--- src/rtl/spi_engine.sv ---
// -----------------------------------------------------------------------------
// spi_engine
// Byte-oriented SPI master for the Gigatron extension CPLD. Software writes a
// byte to DATA; the engine shifts 8 bits out on MOSI and in from MISO at a
// programmable half-bit period, in any of the four SPI modes, then sets DONE.
//
// Optional feature macro: SPI_ENGINE_TXBUF_EN
//   Defined     -> one-byte transmit holding buffer, back-to-back transfers.
//   Not defined -> no buffer; any DATA write while busy is an overrun.
//
// Parameters:
//   NSS   number of slave-select outputs (1..8)
//   DIVW  width of the clock divider register (1..8)
//
// Ports:
//   CLK     in   clock, rising edge
//   nRESET  in   asynchronous active-low reset
//   WR      in   one-cycle register write strobe
//   WADDR   in   [1:0] write register select (0 DATA, 1 CTRL, 2 DIV, 3 STATUS)
//   WDATA   in   [7:0] write data
//   RADDR   in   [1:0] read register select
//   RDATA   out  [7:0] combinational read data
//   MISO    in   [NSS:0] serial inputs; MISO[NSS] used when no slave selected
//   MOSI    out  serial output
//   SCK     out  serial clock
//   nSS     out  [NSS-1:0] active-low slave selects
//   BUSY    out  transfer in progress
// -----------------------------------------------------------------------------
module spi_engine #(
    parameter int NSS  = 2,
    parameter int DIVW = 4
) (
    input  logic            CLK,
    input  logic            nRESET,
    input  logic            WR,
    input  logic [1:0]      WADDR,
    input  logic [7:0]      WDATA,
    input  logic [1:0]      RADDR,
    output logic [7:0]      RDATA,
    input  logic [NSS:0]    MISO,
    output logic            MOSI,
    output logic            SCK,
    output logic [NSS-1:0]  nSS,
    output logic            BUSY
);

    typedef enum logic {
        ST_IDLE,
        ST_SHIFT
    } state_t;

    localparam logic [1:0] A_DATA = 2'd0;
    localparam logic [1:0] A_CTRL = 2'd1;
    localparam logic [1:0] A_DIV  = 2'd2;
    localparam logic [1:0] A_STAT = 2'd3;

    state_t            r_state;
    state_t            w_state_nxt;

    logic [7:0]        r_ctrl;        // [7:4] SS, [2] LSBF, [1] CPOL, [0] CPHA
    logic [DIVW-1:0]   r_div;
    logic [7:0]        r_rx_data;
    logic              r_done;
    logic              r_ovr;

    // Transfer-local copies, latched at load so the shifter is self-contained.
    logic              r_cpha;
    logic              r_cpol;
    logic              r_lsbf;
    logic [DIVW-1:0]   r_div_l;
    logic [DIVW-1:0]   r_divcnt;
    logic [3:0]        r_phase;
    logic [7:0]        r_tx_sh;
    logic [7:0]        r_rx_sh;
    logic              r_sck;
    logic              r_mosi;

    logic              w_busy;
    logic              w_wr_data;
    logic              w_wr_ctrl;
    logic              w_wr_div;
    logic              w_wr_stat;
    logic              w_tc;
    logic [3:0]        w_phase_nxt;
    logic              w_lead;
    logic              w_trail;
    logic              w_last;
    logic              w_sample;
    logic              w_shift;
    logic              w_miso;
    logic [3:0]        w_ss;
    logic [7:0]        w_rx_next;
    logic              w_start_idle;
    logic              w_chain;
    logic [7:0]        w_chain_data;
    logic              w_load;
    logic [7:0]        w_load_data;
    logic              w_ovr_data;
    logic              w_ovr_set;
    logic              w_txfull;

    function automatic logic f_first(input logic [7:0] d, input logic lsbf);
        return lsbf ? d[0] : d[7];
    endfunction

    function automatic logic [7:0] f_shift(input logic [7:0] d, input logic lsbf);
        return lsbf ? {1'b0, d[7:1]} : {d[6:0], 1'b0};
    endfunction

    assign w_busy    = (r_state == ST_SHIFT);
    assign w_wr_data = WR && (WADDR == A_DATA);
    assign w_wr_ctrl = WR && (WADDR == A_CTRL);
    assign w_wr_div  = WR && (WADDR == A_DIV);
    assign w_wr_stat = WR && (WADDR == A_STAT);

    // Phase numbering: phase N is the state after the Nth SCK edge, 1..16.
    // Odd N = leading edge, even N = trailing edge; the 4-bit counter wraps
    // to 0 on the 16th edge, which is still even (trailing).
    assign w_tc        = w_busy && (r_divcnt == r_div_l);
    assign w_phase_nxt = r_phase + 4'd1;
    assign w_lead      = w_tc && w_phase_nxt[0];
    assign w_trail     = w_tc && !w_phase_nxt[0];
    assign w_last      = w_tc && (r_phase == 4'd15);
    assign w_sample    = r_cpha ? w_trail : w_lead;
    // CPHA=0 drives its first bit at load, so the final trailing edge must not
    // shift again; MOSI then holds the last bit.
    assign w_shift     = r_cpha ? w_lead : (w_trail && !w_last);

    assign w_ss = r_ctrl[7:4];

    // NOTE: every always_comb output gets a default before any conditional
    // assignment, so no path leaves it unassigned and no latch is inferred.
    always_comb begin
        nSS    = '1;
        w_miso = MISO[NSS];
        for (int i = 0; i < NSS; i++) begin
            if (w_ss == 4'(i)) begin
                nSS[i] = 1'b0;
                w_miso = MISO[i];
            end
        end
    end

    assign w_rx_next = !w_sample ? r_rx_sh :
                       r_lsbf    ? {w_miso, r_rx_sh[7:1]} :
                                   {r_rx_sh[6:0], w_miso};

    assign w_start_idle = w_wr_data && !w_busy;

`ifdef SPI_ENGINE_TXBUF_EN
    logic       r_txfull;
    logic [7:0] r_txbuf;
    logic       w_buf_wr;

    // A write landing on the final edge with an empty buffer goes straight
    // into the shifter instead of through the buffer.
    assign w_chain      = w_last && (r_txfull || w_wr_data);
    assign w_chain_data = r_txfull ? r_txbuf : WDATA;
    assign w_ovr_data   = w_wr_data && w_busy && r_txfull;
    assign w_buf_wr     = w_wr_data && w_busy && !r_txfull && !w_last;
    assign w_txfull     = r_txfull;

    always_ff @(posedge CLK or negedge nRESET) begin
        if (!nRESET) begin
            r_txfull <= 1'b0;
            r_txbuf  <= 8'h00;
        end else if (w_buf_wr) begin
            r_txfull <= 1'b1;
            r_txbuf  <= WDATA;
        end else if (w_last && r_txfull) begin
            r_txfull <= 1'b0;
        end
    end
`else
    assign w_chain      = 1'b0;
    assign w_chain_data = WDATA;
    assign w_ovr_data   = w_wr_data && w_busy;
    assign w_txfull     = 1'b0;
`endif

    assign w_load      = w_start_idle || w_chain;
    assign w_load_data = w_start_idle ? WDATA : w_chain_data;
    assign w_ovr_set   = w_ovr_data || (w_busy && (w_wr_ctrl || w_wr_div));

    // ---------------------------------------------------------------- FSM
    always_ff @(posedge CLK or negedge nRESET) begin
        if (!nRESET) r_state <= ST_IDLE;
        else         r_state <= w_state_nxt;
    end

    always_comb begin
        w_state_nxt = r_state;
        case (r_state)
            ST_IDLE:  if (w_start_idle)        w_state_nxt = ST_SHIFT;
            ST_SHIFT: if (w_last && !w_chain)  w_state_nxt = ST_IDLE;
            default:                           w_state_nxt = ST_IDLE;
        endcase
    end

    // ------------------------------------------------------------ datapath
    // NOTE: sequential state uses non-blocking assignments only; later
    // assignments in this block deliberately override earlier ones (a load
    // on the final edge replaces the edge update of the shifter).
    always_ff @(posedge CLK or negedge nRESET) begin
        if (!nRESET) begin
            r_ctrl    <= 8'hF0;
            r_div     <= '1;
            r_rx_data <= 8'h00;
            r_done    <= 1'b0;
            r_ovr     <= 1'b0;
            r_cpha    <= 1'b0;
            r_cpol    <= 1'b0;
            r_lsbf    <= 1'b0;
            r_div_l   <= '0;
            r_divcnt  <= '0;
            r_phase   <= 4'd0;
            r_tx_sh   <= 8'h00;
            r_rx_sh   <= 8'h00;
            r_sck     <= 1'b0;
            r_mosi    <= 1'b0;
        end else begin
            if (w_busy) begin
                if (w_tc) begin
                    r_divcnt <= '0;
                    r_phase  <= w_phase_nxt;
                    r_sck    <= ~r_sck;
                    r_rx_sh  <= w_rx_next;
                    if (w_shift) begin
                        r_mosi  <= f_first(r_tx_sh, r_lsbf);
                        r_tx_sh <= f_shift(r_tx_sh, r_lsbf);
                    end
                end else begin
                    r_divcnt <= r_divcnt + 1'b1;
                end
            end

            if (w_last) r_rx_data <= w_rx_next;

            if (w_load) begin
                r_cpha   <= r_ctrl[0];
                r_cpol   <= r_ctrl[1];
                r_lsbf   <= r_ctrl[2];
                r_div_l  <= r_div;
                r_divcnt <= '0;
                r_phase  <= 4'd0;
                r_rx_sh  <= 8'h00;
                r_sck    <= r_ctrl[1];
                if (r_ctrl[0]) begin
                    r_tx_sh <= w_load_data;
                end else begin
                    r_mosi  <= f_first(w_load_data, r_ctrl[2]);
                    r_tx_sh <= f_shift(w_load_data, r_ctrl[2]);
                end
            end

            if (w_wr_ctrl && !w_busy) r_ctrl <= {WDATA[7:4], 1'b0, WDATA[2:0]};
            if (w_wr_div && !w_busy)  r_div  <= WDATA[DIVW-1:0];

            // A completing transfer sets DONE even if software clears it in
            // the same cycle; an idle-start clears it.
            if (w_last)                        r_done <= 1'b1;
            else if (w_start_idle)             r_done <= 1'b0;
            else if (w_wr_stat && WDATA[1])    r_done <= 1'b0;

            if (w_ovr_set)                     r_ovr <= 1'b1;
            else if (w_wr_stat && WDATA[2])    r_ovr <= 1'b0;
        end
    end

    // ------------------------------------------------------------- outputs
    assign BUSY = w_busy;
    assign MOSI = r_mosi;
    // Idle SCK tracks CTRL.CPOL directly so a mode change shows at once.
    assign SCK  = w_busy ? r_sck : r_ctrl[1];

    always_comb begin
        RDATA = 8'h00;
        case (RADDR)
            A_DATA:  RDATA = r_rx_data;
            A_CTRL:  RDATA = r_ctrl;
            A_DIV:   RDATA[DIVW-1:0] = r_div;
            A_STAT:  RDATA = {4'b0000, w_txfull, r_ovr, r_done, w_busy};
            default: RDATA = 8'h00;
        endcase
    end

endmodule

--- config.mk ---
export PLATFORM = asap7
export DESIGN_NAME = spi_engine
export DESIGN_NICKNAME = d
export VERILOG_FILES = /design/src/rtl/spi_engine.sv
export SDC_FILE = /design/constraint.sdc
export NUM_CORES = 1
export LEC_CHECK = 0
export BUFFER_PORTS_ARGS = -buffer_cell BUFx2_ASAP7_75t_R
export CORE_MARGIN = 1.5
export CORE_UTILIZATION = 55
export CORNER = TC
export DETAILED_ROUTE_END_ITERATION = 10
export GPL_ROUTABILITY_DRIVEN = 0
export PLACE_DENSITY_LB_ADDON = 0.2
export REMOVE_ABC_BUFFERS = 1
export SLEW_MARGIN = 30
export SYNTH_ARGS = -nofsm -noshare
export SYNTH_HDL_FRONTEND = slang
export SYNTH_SLANG_ARGS = --single-unit
--- constraint.sdc ---
# times in ps, capacitances in fF
create_clock -name CLK -period 555 [get_ports CLK]
set_input_delay 55.5 -clock CLK [delete_from_list [all_inputs] [get_ports CLK]]
set_output_delay 55.5 -clock CLK [all_outputs]
set_load 3 [all_outputs]
# Yosys cells after proc, flatten, opt, wreduce, memory -nomap -nowiden
# Index checks and enable logic that the tools add are counted.
# classes
addsub	2
n_eq_ne	9
n_mux	45
bitwise_logic	2
reduce_logical	31
# ops
cell	count
8-bit two-way mux	12
1-bit two-way mux	24
4-bit two-way mux	6
1-bit logical AND	16
4-bit one-hot mux with 4 select lines	1
4-bit by 1-bit adder with 4-bit output, second input constant	2
2-bit equality test, second input constant	4
4-bit one-hot mux with 2 select lines	1
2-bit nonzero test	4
2-bit by 1-bit equality test with 1-bit output, second input constant	2
4-bit by 1-bit equality test with 1-bit output, second input constant	1
4-bit equality test	1
4-bit equality test, second input constant	1
2-bit logical NOT	2
4-bit logical NOT	1
1-bit logical NOT	3
3-bit AND reduction	1
3-bit nonzero test	1
1-bit logical OR	2
1-bit NOT	2
1-bit one-hot mux with 2 select lines	1
2-bit AND reduction	1
# word_totals
reg_bits	54
in_bits	18
output_inout_bits	13

# Longest topological paths before layout
# logic_depth
ltp_word	11
mapped_depth	7
depth_no_buf	5

# Worst setup path after synthesis
# No wires, ideal clock.
# synth_path
path_type	reg-to-reg
from	reg r_divcnt[0]
to	reg r_tx_sh[1]
setup_ps	25.3
arrival_ps	256.9
required_ps	529.7
path_slack_ps	272.9
path_stages_with_launch	6
n_path_buf	0
cell_sequence	DFFASRHQNx1 OR2x2 AOI221x1 AO32x2 OA211x2 AOI21x1
# synth_via
elab_chain_cells	8
# synth_rtl
element	line_no	text
start: declaration	71	logic [DIVW-1:0] r_divcnt;
start signal: assignment	233	r_divcnt <= r_divcnt + 1'b1;
4-bit equality test (*)	119	assign w_tc = w_busy && (r_divcnt == r_div_l);
1-bit logical AND (*)	119	
1-bit logical AND	123	assign w_last = w_tc && (r_phase == 4'd15);
1-bit logical NOT	127	assign w_shift = r_cpha ? w_lead : (w_trail && !w_last);
1-bit logical AND	127	
1-bit two-way mux	127	
2-bit nonzero test (no line)	--	
3-bit AND reduction (no line) (*)	--	
end signal: assignment	230	r_tx_sh <= f_shift(r_tx_sh, r_lsbf);
end signal: assignment	249	r_tx_sh <= w_load_data;
end signal: assignment	252	r_tx_sh <= f_shift(w_load_data, r_ctrl[2]);
end: declaration	73	logic [7:0] r_tx_sh;
# Every way passes the cells marked *; elsewhere a longest branch is shown, timed or not.
# A chain may end at the register's enable or synchronous reset.

# Worst setup path after layout
# layout_path
from	reg r_state, in the netlist BUSY
to	reg r_tx_sh[6]
# layout_via
elab_chain_cells	7
# layout_rtl
element	line_no	text
start: declaration	57	state_t r_state;
start signal: assignment	188	else r_state <= w_state_nxt;
1-bit logical AND	119	
1-bit logical AND	123	
1-bit logical NOT	127	
1-bit logical AND	127	
1-bit two-way mux	127	
2-bit nonzero test (no line)	--	
3-bit AND reduction (no line)	--	
# Several ways; a longest one is shown, not always the timed one.

==> metrics.md <==
| Metric | Value |
|---|---|
| Clock transition at the registers of the reported paths | `51 ps` |
| Number of unique standard cell types used by synthesis | `36` |
| Maximum count of clock buffers along a single path | `2` |
| GRT M4 Usage | `2.08%` |
| Power per unit of standard cell area | `2960 mW/mm2` |
| Post-synthesis async set-or-reset flop share | `100%` |
| CTS tree | `done` |
| M2 Use GR | `18.6%` |
| Detail-routed via count per cell | `6.97` |
| Sink count of the clock tree | `54` |
| GR Layer Usage M3 | `16.5%` |
| Site row count | `34` |
| Clock tree root driver cell | `BUFx2_ASAP7_75t_R` |
| Post-route fraction of the period consumed by the critical path | `65.5%` |
| Full die area | `156 um2` |
| Core Area | `86.8 um2` |
| Post-synthesis cell count | `368` |
| Standby leakage power | `46.0 nW` |
| Unrepaired setup endpoints after global routing | `false` |
| Port bufs | `30` |
| Starting utilization of the core area | `57.0%` |
| Remaining max-slew budget at the tightest pin | `34.6%` |
| Final setup fails | `0` |
| Required time reported for the critical path endpoint | `595 ps` |
| Largest voltage drop on the vdd net | `0.00110 V` |
| Total number of vias | `3539` |
| Count of yosys warnings during synthesis | `1` |
| Ranking of synthesized cells by instance count | `DFFASRHQNx1_ASAP7_75t_R, AO21x1_ASAP7_75t_R, INVx1_ASAP7_75t_R, NAND2x1_ASAP7_75t_R, NOR2x1_ASAP7_75t_R` |
| Total GRT Usage | `7.97%` |
| Final-stage net count | `457` |
| Number of DRC violations after detailed-routing iteration 0 | `91` |
| Reg-to-reg setup timing slack | `191 ps` |
| Fraction of layout cells with a size suffix above 1 | `28.0%` |
| Type of the worst setup path | `flop to flop` |
| Leading cell types by total area after synthesis | `DFFASRHQNx1_ASAP7_75t_R, AO21x1_ASAP7_75t_R, OA211x2_ASAP7_75t_R` |
| Clock buffer count from CTS | `5` |
| Total instance count after detailed placement | `499` |
| Final std cells w/o fill | `508` |
| Post-route core utilization | `63.8%` |
| Number of global-route vias before repair | `3216` |
| Total count of hold-check failures in the final report | `0` |
| H-tree depth | `2` |
| Fin. max-slew vios | `0` |
| Boundary pin count | `31` |
| Class of the worst hold path | `primary input to asynchronous set/reset pin` |
| Worst-case setup slack after placement | `204 ps` |
| Final total power | `164 uW` |
| Number of nets with antenna violations after detailed routing | `0` |
| Synth Cell Area | `49.4 um2` |
| Top-area cell type share of the netlist area | `41.4%` |
| Sequential cell area fraction in the yosys report | `41.4%` |
| Worst Slack Setup Final | `191 ps` |
| Final setup skew | `6.83 ps` |
| Count of fill cells added during filler insertion | `517` |
| Maximum number of pins on one net before global-route repair | `37` |
| Global-route wire length before repair | `1580 um` |
| Finished Cell Area | `55.3 um2` |
| Run status | `complete, no violations` |
| Area Overhead vs Synth | `11.9%` |
| Detailed-route DRC error count | `0` |
| Antenna cell count | `0` |
| Avg Cell Area, Syn | `0.134 um2` |
| Number of violations of the max-capacitance limit | `0` |
| TNS Setup | `0 ps` |
| Vertical die dimension | `12.5 um` |
| Least-Margin Pin Slew | `209 ps` |
| Worst hold-check slack | `12.7 ps` |
| Remaining global-route overflow | `0` |
| Critical path data arrival time | `403 ps` |
| Routed wire per std cell | `1.97 um` |
| Worst reg2reg startpoint | `BUSY` |
| Aggregate routed wire length | `1000 um` |
| Placement-stage cell area | `54.4 um2` |
| Busiest layer in global routing | `M2` |
| First drt pass iteration count | `4` |
| Most instantiated library cell after synthesis | `DFFASRHQNx1_ASAP7_75t_R` |
| Maximum fanout count along the critical path | `21` |
| Post-synthesis sequential element count | `54` |
| Clock period minus worst slack | `364 ps` |
| Critical Path Source | `BUSY` |
| Top FF cell, synth | `DFFASRHQNx1_ASAP7_75t_R` |
| Insertion delay to the later sink of the worst-skew pair | `60 ps` |
| Final HPWL from detailed placement | `755 um` |
| CP startpoint kind | `flop` |
| Type of destination of the critical path | `flop` |
| Chip width | `12.5 um` |
| Maximum clock rate | `2750 MHz` |
| Cell accounting for the most synthesized area | `DFFASRHQNx1_ASAP7_75t_R` |
==> path summary, 6_finish.rpt <==
check / endpoint / cells after the start
setup / recovery: r_tx_sh[6] / 5
hold / removal: r_cpha / 2
setup reg to reg: r_tx_sh[6] / 5
hold reg to reg: r_rx_data[7] / 1
max in group asynchronous: r_div[2] / 3
min in group CLK: r_ctrl[6] / 2
==> kinds of logic (layout without fill, tap and decap cells) <==
family	count (synthesis)	in the layout	synth area share (%)
XOR/XNOR	6	6	1.95
buffers and inverters	62	81	6.96
AND/OR/NAND/NOR	121	121	22.1
AO/OA/AOI/OAI	124	124	27.5
other	1	54	0.0885
flip-flops	54	54	41.4
==> critical path: stages (launching register included) <==
cell	delay, ps
DFFASRHQNx1_ASAP7_75t_R	110
INVx2_ASAP7_75t_R	28
OR4x1_ASAP7_75t_R	98
OR3x1_ASAP7_75t_R	51
OA211x2_ASAP7_75t_R	38
AOI21x1_ASAP7_75t_R	13
==> what timing repair did <==
item | in CTS | in global routing
hold buffers | 1 | 0
endpoints found under the hold margin | 7 | 0
setup buffers | 0 | 0
resized for setup | 0 | 0
==> routing by layer <==
layer	wire [um]	part of all wire, %
M4	97	9.7
M3	516	51
M7	0	0
M2	370	37
M5	19	1.9
M6	0	0
==> power by group <==
| group | internal [mW] | switching, mW | total, mW |
|---|---|---|---|
| Sequential | 0.0840 | 0.000477 | 0.0845 |
| Combinational | 0.00575 | 0.0121 | 0.0179 |
| Clock | 0.0238 | 0.0374 | 0.0612 |
==> state kept, by name, summed over array words and instances (netlist names) <==
| name | cells |
|---|---|
| BUSY | 1 |
| MOSI | 1 |
| r_cpha | 1 |
| r_ctrl | 7 |
| r_div | 4 |
| r_div_l | 4 |
| r_divcnt | 4 |
| r_done | 1 |
| r_lsbf | 1 |
| r_ovr | 1 |
| r_phase | 4 |
| r_rx_data | 8 |
| r_rx_sh | 8 |
| r_sck | 1 |
| r_tx_sh | 8 |
==> placed cells by master, fill, tap and decap left out, drive strengths merged <==
cell type / n
OR3: 10
AND3: 12
AOI211: 1
NOR2: 32
DFFASRHQN: 54
OA21: 14
AOI21: 14
AND4: 9
OR2: 7
BUF: 39
AO21: 51
AO221: 3
AO211: 1
XOR2: 4
INV: 42
AO32: 2
TIEHI: 54
OAI22: 5
AOI221: 1
XNOR2: 2
OA211: 25
AND2: 16
NAND2: 33
OA31: 3
OAI21: 4
OR4: 2
==> layout make-up <==
cell class              instances  area, um2  area share, %
clock inverters                 1     0.0875          0.158
tie cells                      54       2.36           4.27
repair buffers                 32       2.35           4.24
well taps                      68       1.98           3.58
flip-flops and latches         54       20.5           37.0
inverters                      41       1.84           3.32
clock buffers                   7      0.744           1.34
multi-input cells             251       25.5           46.1
No activity file was read; power rests on OpenSTA's default activity.
